File: src/rtl/shift_executor_pkg.sv
// shift_executor_pkg: shared state encodings and default widths for the serial shifter
package shift_executor_pkg;

    localparam int DATA_W_DEF = 32;
    localparam int AMT_W_DEF  = 6;

    typedef enum logic [1:0] {
        S_IDLE  = 2'd0,
        S_SHIFT = 2'd1,
        S_DONE  = 2'd2
    } state_t;

endpackage

File: src/rtl/shift_executor_counter.sv
// shift_counter: loadable down-counter that flags when one step remains
module shift_counter
    import shift_executor_pkg::*;
#(
    parameter int AMT_W = AMT_W_DEF
) (
    input  logic             clk,
    input  logic             rstN,
    input  logic             load,
    input  logic [AMT_W-1:0] loadVal,
    input  logic             dec,
    output logic             isOne
);

    logic [AMT_W-1:0] count;

    // load wins over decrement so a back-to-back start always gets a fresh count
    always_ff @(posedge clk or negedge rstN) begin
        if (!rstN)
            count <= '0;
        else if (load)
            count <= loadVal;
        else if (dec)
            count <= count - AMT_W'(1);
    end

    assign isOne = (count == AMT_W'(1));

endmodule

File: src/rtl/shift_executor.sv
// shift_executor: serial right shifter, one bit per clock, with start/done handshake
module shift_executor
    import shift_executor_pkg::*;
#(
    parameter int DATA_W = DATA_W_DEF,
    parameter int AMT_W  = AMT_W_DEF
) (
    input  logic              clk,
    input  logic              rstN,
    input  logic              start,
    input  logic              arith,
    input  logic [AMT_W-1:0]  shiftAmt,
    input  logic [DATA_W-1:0] dataIn,
    output logic              ready,
    output logic              busy,
    output logic              done,
    output logic [DATA_W-1:0] dataOut
);

    localparam logic [AMT_W-1:0] FULL = AMT_W'(DATA_W);

    state_t            state;
    state_t            nxt;
    logic [DATA_W-1:0] shreg;
    logic              arith_q;
    logic              is_one;
    logic              accept;
    logic [AMT_W-1:0]  eff;
    logic              fill;

    assign ready   = (state != S_SHIFT);
    assign busy    = (state == S_SHIFT);
    assign done    = (state == S_DONE);
    assign accept  = ready & start;
    assign eff     = ({1'b0, shiftAmt} >= {1'b0, FULL}) ? FULL : shiftAmt;
    assign fill    = arith_q & shreg[DATA_W-1];
    assign dataOut = shreg;

    shift_counter #(.AMT_W(AMT_W)) u_cnt (
        .clk     (clk),
        .rstN    (rstN),
        .load    (accept),
        .loadVal (eff),
        .dec     (busy),
        .isOne   (is_one)
    );

    // state register
    always_ff @(posedge clk or negedge rstN) begin
        if (!rstN)
            state <= S_IDLE;
        else
            state <= nxt;
    end

    // next state: shift until the last step, otherwise accept or fall back to idle
    always_comb begin
        nxt = state;
        nxt = (state == S_SHIFT) ? (is_one ? S_DONE : S_SHIFT)
            : accept ? ((eff == '0) ? S_DONE : S_SHIFT)
            : S_IDLE;
    end

    // operand capture on accept, one-bit right shift per SHIFT cycle
    always_ff @(posedge clk or negedge rstN) begin
        if (!rstN) begin
            shreg   <= '0;
            arith_q <= 1'b0;
        end else if (accept) begin
            shreg   <= dataIn;
            arith_q <= arith;
        end else if (busy) begin
            shreg   <= {fill, shreg[DATA_W-1:1]};
        end
    end

endmodule

File: config.mk
export PLATFORM = ihp-sg13g2
export DESIGN_NAME = shift_executor
export DESIGN_NICKNAME = d
export VERILOG_FILES = /design/src/rtl/shift_executor_pkg.sv /design/src/rtl/shift_executor_counter.sv /design/src/rtl/shift_executor.sv
export SDC_FILE = /design/constraint.sdc
export NUM_CORES = 1
export LEC_CHECK = 0
export BUFFER_PORTS_ARGS = -buffer_cell sg13g2_buf_2
export CORE_MARGIN = 20
export CORE_UTILIZATION = 30
export DETAILED_ROUTE_END_ITERATION = 7
export MAX_ROUTING_LAYER = Metal4
export REMOVE_ABC_BUFFERS = 1
export SLEW_MARGIN = 20
export SYNTH_ARGS = -nofsm -noshare
export SYNTH_HDL_FRONTEND = slang
export SYNTH_SLANG_ARGS = --single-unit
File: constraint.sdc
create_clock -name clk -period 2.4 [get_ports clk]
set_input_delay 0.24 -clock clk [delete_from_list [all_inputs] [get_ports clk]]
set_output_delay 0.24 -clock clk [all_outputs]
set_load 0.05 [all_outputs]
Word-level counts from Yosys, hierarchy flattened

Cells that the tools add are included.

Bitwise gates (word level): 2
Reductions and logical operators: 2
$lt $le $gt $ge: 1
Equality and inequality tests: 4
Mux-type cells: 9
Add/sub/neg operators: 1

Operators with widths:

| operator                                                                 | count |
|---|---|
| 32-bit 2-to-1 mux                                                        | 2 |
| 6-bit 2-to-1 mux                                                         | 3 |
| 2-bit 2-to-1 mux                                                         | 4 |
| 6-bit by 1-bit == test with 1-bit output (second input constant)         | 1 |
| 6-bit >= comparator (second input constant)                              | 1 |
| 6-bit logical NOT                                                        | 1 |
| 6-bit by 1-bit subtractor with 6-bit output (second input constant)      | 1 |
| 1-bit bitwise AND                                                        | 2 |
| 2-bit by 1-bit == test with 1-bit output (second input constant)         | 1 |
| 2-bit == test (second input constant)                                    | 1 |
| 2-bit by 1-bit inequality test with 1-bit output (second input constant) | 1 |
| 2-bit nonzero test                                                       | 1 |

Output and inout port bits: 35
Bits in registers: 41
Word-level logic and storage cells: 23

Logic depth before layout (Yosys ltp)

Gate-level depths: netlist (run 1).

Depth after elaboration: 6
Mapped depth: 6
Gate-level depth less buffers: 5

Modules after synthesis

Synthesis (run 1) repeated with hierarchy kept, for this count alone.

Cells, all modules: 240
Area total of the unflattened synthesis: 3957.2 sq um

By module, submodules not included:

| module         | cells each | instances | area an instance (sq um) | sequential area each (sq um) |
|---|---|---|---|---|
| shift_executor | 197        | 1         | 3276.8                   | 1714.6 |
| shift_counter  | 43         | 1         | 680.4                    | 293.9 |

Worst setup path after synthesis (run 1)

OpenSTA, ideal clock, no wires.

Path type: register -> register
From: register state[0]
To: register u_cnt.count[3]
Path buffers: 1
Period minus slack after synthesis: 827 ps
Setup slack: 1573 ps
Arrival time: 689 ps
Required time: 2262 ps
Stages on the path, launching flop included: 7
Path through: dfrbpq_1 -> nor2b_2 -> buf_8 -> inv_2 -> nor4_2 -> nor3_1 -> a221oi_1

Longest elaborated chain between the ends: 3

RTL lines:

| what                                                          | line                         | RTL |
|---|---|---|
| start, declared                                               | shift_executor.sv:22         | `state_t state;` |
| start signal, assigned                                        | shift_executor.sv:53         | `state <= nxt;` |
| 2-bit by 1-bit inequality test with 1-bit output *            | shift_executor.sv:31         | `assign ready = (state != S_SHIFT);` |
| net ready                                                     | shift_executor.sv:14         | `output logic ready,` |
| 1-bit bitwise AND *                                           | shift_executor.sv:34         | `assign accept = ready & start;` |
| 6-bit 2-to-1 mux / 2-bit nonzero test (equally long branches) | -                            |  |
| end signal, assigned                                          | shift_executor_counter.sv:22 | `count <= loadVal;` |
| end signal, assigned                                          | shift_executor_counter.sv:24 | `count <= count - AMT_W'(1);` |
| end, declared                                                 | shift_executor_counter.sv:15 | `logic [AMT_W-1:0] count;` |

Mark *: on every way through the listed nets, which the timed path passes. The rest lies on a longest branch.
A chain may end at the register's enable or synchronous reset.

Worst setup path after layout (run 1)

From: register state[0]
To: register shreg[9], in the netlist dataOut[9]

Longest elaborated chain between the ends: 3

RTL lines:

| what                                                           | line                 | RTL |
|---|---|---|
| 2-bit by 1-bit inequality test with 1-bit output               | shift_executor.sv:31 |  |
| 1-bit bitwise AND                                              | shift_executor.sv:34 |  |
| 32-bit 2-to-1 mux / 2-bit nonzero test (equally long branches) | -                    |  |
| end signal, assigned                                           | shift_executor.sv:70 | `shreg <= dataIn;` |
| end signal, assigned                                           | shift_executor.sv:73 | `shreg <= {fill, shreg[DATA_W-1:1]};` |
| end, declared                                                  | shift_executor.sv:24 | `logic [DATA_W-1:0] shreg;` |

Parallel ways exist; a longest one is shown, timed or not.

==> results of run 1 <==
-- worst reg2reg max path, stage by stage, from the launching register on --
cell and delay (ns):
dfrbpq_1 0.19, nor2b_2 0.16, buf_1 0.17, buf_1 0.15, buf_1 0.15, buf_1 0.18, nand2_1 0.10, o21ai_1 0.05
-- synth_stat cells --
cell type,n,area share [%]
a22oi_1,3,0.86
o21ai_1,34,8.1
nor4_1,2,0.57
a21oi_1,33,7.9
or2_1,1,0.24
inv_2,2,0.38
nor2b_1,3,0.72
and2_2,1,0.29
nand2b_1,1,0.24
nand4_1,2,0.57
nor4_2,1,0.57
buf_1,2,0.38
nand2_1,37,7.1
nor2b_2,1,0.33
inv_1,4,0.57
and2_1,32,7.6
nor3_1,3,0.72
mux2_1,2,0.96
a221oi_1,1,0.38
dfrbpq_1,41,53
nor2_1,3,0.57
buf_2,6,1.4
nand3_1,7,1.7
nand3b_1,1,0.33
buf_8,7,4.3
nor2_2,1,0.29
-- metrics by stage --
| stage | setup slack, ns | std cells | hold WS (ns) |
|---|---|---|---|
| after global placement | 1.083 | 318 | 0.2860 |
| after global routing | 0.9884 | 334 | 0.1872 |
| after CTS | 1.122 | 334 | 0.1910 |
| final | 1.135 | 334 | 0.2009 |
| after floorplan | 0.4711 | 216 | 0.2790 |
| after detailed placement | 1.007 | 318 | 0.2876 |
-- registers in the layout, summed over array words and instances, names as in the netlist --
signal / count
dataOut: 32
state: 2
u_cnt.count: 6
arith_q: 1
-- report_power, final --
part           switching (uW)  internal, uW
Clock                     163           146
Sequential                150          1340
Combinational             729           336
Total                    1040          1820
-- routing by layer --
layer | global-route usage [%] | wire, um
Metal4 | 0 | 13
Metal5 | - | 0
Metal3 | 8.945 | 4260
Metal2 | 10.84 | 4034
-- cell families (layout without fill, tap and decap cells) --
group,count (synthesis),after routing,synth area share [%]
multiplexers,2,2,0.9551
AND/OR/NAND/NOR,96,96,21.82
AO/OA/AOI/OAI,71,71,17.24
buffers and inverters,21,124,7.116
flip-flops,41,41,52.87
-- final timing paths --
path,from,endpoint,slack (ns),cells past startpoint
setup / recovery,state[0],dataOut[9],1.14,7
hold / removal,shiftAmt[0],u_cnt.count[0],0.20,3
setup reg to reg,state[0],dataOut[9],1.14,7
hold reg to reg,dataOut[17],dataOut[16],0.30,2
max in group asynchronous,rstN,dataOut[0],1.59,3
min in group asynchronous,rstN,dataOut[26],0.24,1
-- cell type report --
class | instances | area [um2]
Clock buffer | 9 | 130.6
Clock inverter | 7 | 38.10
Fill cell | 823 | 7700
Inverter | 6 | 36.29
Multi-Input combinational cell | 169 | 1520
Sequential cell | 41 | 2009
Timing Repair Buffer | 102 | 878.2
==> flow_summary.yaml, run 1 <==
detailed_routing:
  drtIter0Drc: 92
  avgViaCountPerCell: 5.563
  firstDrtPassIters: 4
  num_vias: 1858
  drt-total-wl_um: 8308
  wl_per_cell_um: 24.87
  ant_nets: 0
  drc: 0
logic_synthesis:
  ys_types: 26
  ys_seq_elements: 41
  netlist_area_um2: 3799
  synth_warnings: 1
  syn_inst: 231
  seq_area_frac_synth_pct: 52.87
  avgSynthCellArea_um2: 16.45
critical_path:
  cp-start-kind: "flip-flop"
  critPathMaxFanout: 8
  required_ns: 2.50
  worstPathCellList: "nor2b_2 > buf_1 > buf_1 > buf_1 > buf_1 > nand2_1 > o21ai_1"
  path_class: "reg -> reg"
  cpPeakStageDelay_ns: 0.19
  slowest_stage: "dfrbpq_1"
  cp-end-kind: "flip-flop"
  crit_path_frequent_cell: "buf_1"
  crit_buf_inv: 4
  cp_top_family: "buffers and inverters"
  arrival_ns: 1.37
timing:
  rsz0062_at_grt: "false"
  skew_ns: 0.004322
  finalCritPeriodShare_pct: 52.69
  finalCriticalPeriod_ns: 1.265
  tightest_slew_ns: 0.2379
  finalHoldViolCount: 0
  setup_tns_ns: 0
  fmax_ghz: 0.7908
  finalSetupViolations: 0
  slew_headroom_pct: 90.51
  drv_slew: 0
  fanout_violations: 0
finish:
  utilization_pct: 37.46
  stdcell_area_um2: 4612
  area_growth_pct: 21.39
  drive_gt1_share_pct: 27.25
  layout.nets: 371
  final_cell_mix: "buf_2 (76), dfrbpq_1 (41), nand2_1 (37), o21ai_1 (34), a21oi_1 (33)"
  antenna_cells: 0
  layout_commonest_cell: "buf_2"
floorplanning:
  n_tap_cell: 0
  rows: 29
  initial_core_util_pct: 30.86
  ioPinCount: 77
  core_region_area_um2: 12310
  dieArea_um2: 23270
  die_h_um: 152.5
  die_w_um: 152.5
placed_design:
  io_buffers: 76
  dp_hpwl_um: 6731
  place_area_um2: 4443
  place_congestion: 0.6764
power_and_ir_drop:
  cellPowerDensity_nw_per_um2: 621.2
  leakage_uw: 0.4984
  peakVddDrop_mv: 4.586
  p_total_uw: 2865
grt:
  antenna_found_initial: 0
  grt_max_degree: 9
  grt_usage_pct: 6.820
  grt_pass1_wl_um: 12740
  grt_pass1_vias: 1998
  overflow: 0
run_status:
  status: "finished clean"
clock_tree:
  cts.clk_slew.worst_paths_ns: 0.04
  cts_tree: "done"
  clk_latency_ns: 0.23
  clkSinkCount: 41
  numCtsBuffers: 9
  htree_levels: 3
  cts_buffer_depth: 2
  post-cts-setup-buffers: 0
  cts_root_buffer: "buf_4"
  cts_hold_buf: 0
  cts_resized: 0
min_path:
  hp-class: "in -> reg"
flow_run:
  drv_cap: 0
No activity file was read; power rests on OpenSTA's default activity.
==> run 2, diff against run 1 <==
==> constraint.sdc (replaced) <==
create_clock -name clk -period 1.2 [get_ports clk]
set_input_delay 0.12 -clock clk [delete_from_list [all_inputs] [get_ports clk]]
set_output_delay 0.12 -clock clk [all_outputs]
set_load 0.05 [all_outputs]
==> run 2 against run 1 <==
Effect of this change:
- critical path depth shrank 3
- worst hold slack got worse by 0.12 ns
- utilization grew 0.56 points
- wire length up 4.1%
- largest power group unchanged
==> flow_summary.yaml, run 2 (synthesis gave the netlist of run 1 again) <==
finish:
  drive_gt1_share_pct: 28.70
  final_cell_mix: "buf_2 (80), dfrbpq_1 (41), nand2_1 (37), o21ai_1 (34), a21oi_1 (33)"
  layout.nets: 375
  largest_register_ffs: 32
  layout_commonest_cell: "buf_2"
  antenna_cells: 0
  final_cells: 338
  area_growth_pct: 23.21
floorplanning:
  ioPinCount: 77
  die_w_um: 152.5
  n_tap_cell: 0
  core_region_area_um2: 12310
  dieArea_um2: 23270
  rows: 29
  die_h_um: 152.5
  initial_core_util_pct: 30.86
detailed_routing:
  num_vias: 1883
  wl_per_cell_um: 25.59
  firstDrtPassIters: 4
  dr.max_layer_used: "Metal4"
  wl_metal4_um: 35
  avgViaCountPerCell: 5.571
  drt-total-wl_um: 8651
  drc: 0
  drtIter0Drc: 51
  route.metal3.wl_um: 4238
  ant_nets: 0
  wirelength_metal2_um: 4377
power_and_ir_drop:
  peakVddDrop_mv: 7.520
  cellPowerDensity_nw_per_um2: 1240
  leakage_uw: 0.4982
min_path:
  hold_start: "shiftAmt[0]"
  hp-class: "in -> reg"
  hold_path_depth: 3
  holdPathEnd: "u_cnt.count[0]"
grt:
  overflow: 0
  grt_max_degree: 9
  grt_pass1_wl_um: 13570
  grt_usage_pct: 7.209
  grt_pass1_vias: 2087
  antenna_found_initial: 0
critical_path:
  arrival_ns: 0.94
  rrSetupSlack_ns: 0.28
  crit_start: "state[0]"
  cp-start-kind: "flip-flop"
  cp-end-kind: "output port"
  worstPathCellList: "nor2b_2 > buf_8 > buf_2 > buf_2"
  path_class: "reg -> out"
  regToRegStartpoint: "state[0]"
  slowest_stage: "dfrbpq_1"
  worst_r2r_endpoint: "dataOut[28]"
  r2r_cells: 6
  crit_path_frequent_cell: "buf_2"
  cpPeakStageDelay_ns: 0.19
  critPathMaxFanout: 8
  required_ns: 1.08
timing:
  holdWs_ns: 0.08238
  fmax_ghz: 0.9428
  setup_tns_ns: 0
  rsz0062_at_grt: "false"
  tightest_slew_ns: 0.2397
  drv_slew: 0
  finalHoldViolCount: 0
  finalCritPeriodShare_pct: 88.39
  slew_headroom_pct: 90.44
  fanout_violations: 0
  finalCriticalPeriod_ns: 1.061
  finalSetupViolations: 0
  skew_ns: 0.003295
clock_tree:
  post-cts-setup-buffers: 0
  numCtsBuffers: 9
  cts.clk_slew.worst_paths_ns: 0.05
  htree_levels: 3
  cts_hold_buf: 0
  cts_buffer_depth: 2
  cts_root_buffer: "buf_4"
  clk_latency_ns: 0.23
  cts_resized: 0
  cts_tree: "done"
  clkSinkCount: 41
placed_design:
  placed_cells: 322
  io_buffers: 76
  dp_hpwl_um: 6975
  place_congestion: 0.6691
flow_run:
  drv_cap: 0
run_status:
  status: "finished clean"
## run 2: metrics by stage
step	instance area (um2)	setup slack [ns]	power, uW	util (%)
3_5_place_dp	4512	0.2868	5241	36.65
5_1_grt	4681	0.04701	6138	38.02
2_1_floorplan	3565	-0.7289	4411	-
6_report	4681	0.1394	5805	38.02
3_3_place_gp	4512	0.3075	5197	36.65
4_1_cts	4681	0.1063	5874	38.02
## run 2: area by class of cell
| class | instances | area [um2] |
|---|---|---|
| Multi-Input combinational cell | 169 | 1520 |
| Fill cell | 807 | 7631 |
| Clock buffer | 9 | 130.6 |
| Inverter | 6 | 36.29 |
| Timing Repair Buffer | 106 | 947.1 |
| Sequential cell | 41 | 2009 |
| Clock inverter | 7 | 38.10 |
## run 2: report_power, final
part / internal (uW) / switching [uW] / total [uW]
clock: 293 / 333 / 627
sequential: 2680 / 290 / 2970
combinational: 722 / 1490 / 2210
## run 2: metal layers
| metal | vias up | global-route usage (%) |
|---|---|---|
| Metal3 | 6 | 9.064 |
| Metal1 | 1032 | - |
| Metal4 | 0 | 0 |
| Metal2 | 845 | 11.98 |
| Metal5 | - | - |
## run 2: critical path: cells and delay by family (launching register included)
| kind | cells | cell delay [ns] |
|---|---|---|
| simple gates | 1 | 0.13 |
| flops | 1 | 0.19 |
| buf+inv | 3 | 0.39 |
## run 2: worst max-delay path by stage
stage          depth (start not counted)        endpoint  slack, ns
5_1_grt                                4            busy       0.05
2_1_floorplan                          5  u_cnt.count[3]      -0.73
6_report                               4            busy       0.14
3_5_place_dp                           6     dataOut[28]       0.29
3_3_place_gp                           5     dataOut[12]       0.31
4_1_cts                                4            busy       0.11
==> run 3, diff against run 2 <==
--- a/config.mk
+++ b/config.mk
@@ -5,6 +5,7 @@
 export SDC_FILE = /design/constraint.sdc
 export NUM_CORES = 1
 export LEC_CHECK = 0
+export ABC_AREA = 1
 export BUFFER_PORTS_ARGS = -buffer_cell sg13g2_buf_2
 export CORE_MARGIN = 20
 export CORE_UTILIZATION = 30
==> run 3 against run 2 <==
Effect of this change:
- global-route usage fell by 0.082 points
- first-iteration DRC count rose by 110%
- combinational power fell by 2%
- cell count rose by 1.8%
- design area fell by 2.6%
- total power fell by 1.8%
- sequential cell count did not move
- synthesized area fell by 2.7%
- highest routed layer unchanged
==> flow_summary.yaml, run 3 <==
logic_synthesis:
  ys_types: 23
  seq_area_frac_synth_pct: 54.32
  synth_top_flop_cell: "dfrbpq_1"
  ys_top_cells_by_area: "dfrbpq_1 (54%), nand2_1 (20%), nand3_1 (11%)"
  netlist_area_um2: 3698
  synth-compound-area-share_pct: 1.863
  avgSynthCellArea_um2: 15.54
  synth_most_common_cell: "nand2_1"
  synth-xor-area-share_pct: 0
  synthSimpleGateAreaFrac_pct: 36.41
  synth_common_cells: "nand2_1 (103), nand3_1 (44), dfrbpq_1 (41)"
  syn_inst: 238
  synth_comb_area_leader: "simple AND/OR/NAND/NOR gates"
  synth_mux_area_share_pct: 0.4907
  synth_area_leader_cell: "dfrbpq_1"
  synth.top_cell.area_share_pct: 54.32
  synth_warnings: 1
  ys_seq_elements: 41
detailed_routing:
  drc: 0
  ant_nets: 0
  wl_metal4_um: 79
  num_vias: 1863
  route.metal3.wl_um: 3939
  wirelength_metal2_um: 4333
  wl_per_cell_um: 24.28
  firstDrtPassIters: 4
  dr.max_layer_used: "Metal4"
  avgViaCountPerCell: 5.416
  drt-total-wl_um: 8352
  drtIter0Drc: 108
timing:
  slew_headroom_pct: 90.79
  rsz0062_at_grt: "false"
  finalHoldViolCount: 0
  skew_ns: 0.004365
  setup_tns_ns: 0
  drv_slew: 0
  tightest_slew_ns: 0.2310
  fanout_violations: 0
  timing.final.ws_setup_ns: 0.1201
  finalSetupViolations: 0
  finalCriticalPeriod_ns: 1.080
  holdWs_ns: 0.07588
  fmax_ghz: 0.9260
  finalCritPeriodShare_pct: 89.99
clock_tree:
  clkSinkCount: 41
  clk_latency_ns: 0.23
  cts_tree: "done"
  cts_resized: 0
  cts_root_buffer: "buf_4"
  post-cts-setup-buffers: 0
  cts_hold_buf: 0
  htree_levels: 3
  cts_buffer_depth: 2
  cts.clk_slew.worst_paths_ns: 0.05
  numCtsBuffers: 9
placed_design:
  place_congestion: 0.6324
  io_buffers: 76
  place_ws_ns: 0.1565
  dp_hpwl_um: 6749
critical_path:
  critPathMaxFanout: 8
  regToRegStartpoint: "state[1]"
  setup.worst_path.end: "busy"
  r2r_cells: 8
  critical_path_depth: 5
  worstPathCellList: "inv_4 > nand2_2 > inv_2 > buf_2 > buf_2"
  required_ns: 1.08
  cpPeakStageDelay_ns: 0.19
  path_class: "reg -> out"
  crit_start: "state[1]"
  cp_top_family: "buffers and inverters"
  worst_r2r_endpoint: "dataOut[10]"
  cp-end-kind: "output port"
  rrSetupSlack_ns: 0.15
  crit_buf_inv: 4
  arrival_ns: 0.96
  cp-start-kind: "flip-flop"
  crit_path_frequent_cell: "buf_2"
  slowest_stage: "dfrbpq_1"
floorplanning:
  n_tap_cell: 0
  dieArea_um2: 22810
  rows: 28
  ioPinCount: 77
  die_w_um: 151.0
  initial_core_util_pct: 31.65
  core_region_area_um2: 11680
  die_h_um: 151.0
finish:
  largest_register_ffs: 32
  antenna_cells: 0
  layout_commonest_cell: "nand2_1"
  layout.nets: 381
  drive_gt1_share_pct: 27.91
  area_growth_pct: 23.26
  final_cell_mix: "nand2_1 (103), buf_2 (79), nand3_1 (44), dfrbpq_1 (41), buf_1 (23)"
  n_fill_cell: 781
flow_run:
  drv_cap: 0
grt:
  grt_pass1_wl_um: 12710
  antenna_found_initial: 0
  grt_usage_pct: 7.128
  grt_pass1_vias: 2034
  grt_max_degree: 9
  overflow: 0
power_and_ir_drop:
  peakVddDrop_mv: 14.42
  p_total_uw: 5699
  leakage_uw: 0.4613
  cellPowerDensity_nw_per_um2: 1250
min_path:
  hp-class: "in -> reg"
run_status:
  status: "finished clean"
run 3: cell families after synthesis:
group           after synthesis
compound gates                6
mux                           1
simple gates                168
buf+inv                      22
flops                        41
run 3: cell type report:
type	count	area [um2]	share of cell area, %
Multi-Input combinational cell	175	1433	31.45
Clock buffer	9	130.6	2.866
Inverter	10	63.50	1.393
Timing Repair Buffer	102	883.6	19.39
Sequential cell	41	2009	44.07
Clock inverter	7	38.10	0.8360
run 3: how the worst min path moves through the flow:
stage / startpoint / endpoint / cells past startpoint
global route: arith / arith_q / 2
finish: dataIn[9] / dataOut[9] / 3
floorplan: rstN / arith_q / 0
detailed placement: dataOut[30] / dataOut[30] / 2
global placement: dataOut[0] / dataOut[0] / 2
CTS: dataIn[28] / dataOut[28] / 3
run 3: stage by stage:
step	instance area, um2	instances	util, %
after floorplan	3505	226	-
after global placement	4387	328	37.55
after global routing	4558	344	39.01
final	4558	344	39.01
after detailed placement	4387	328	37.55
after CTS	4556	344	38.99
run 3: routing by layer:
metal   vias up  GRT usage [%]
Metal3       13          8.620
Metal2      836          12.31
Metal1     1014              -
Metal4        0              0
Metal5        -              -
run 3: worst reg2reg max path, delay by kind of cell, from the launching register on:
kind | cells | stage delay (ns)
flip-flops | 1 | 0.20
buffers and inverters | 4 | 0.44
AND/OR/NAND/NOR | 4 | 0.29
run 3: where the power goes:
part           internal (uW)  switching (uW)
sequential              2650             261
combinational            693            1480
clock                    293             324
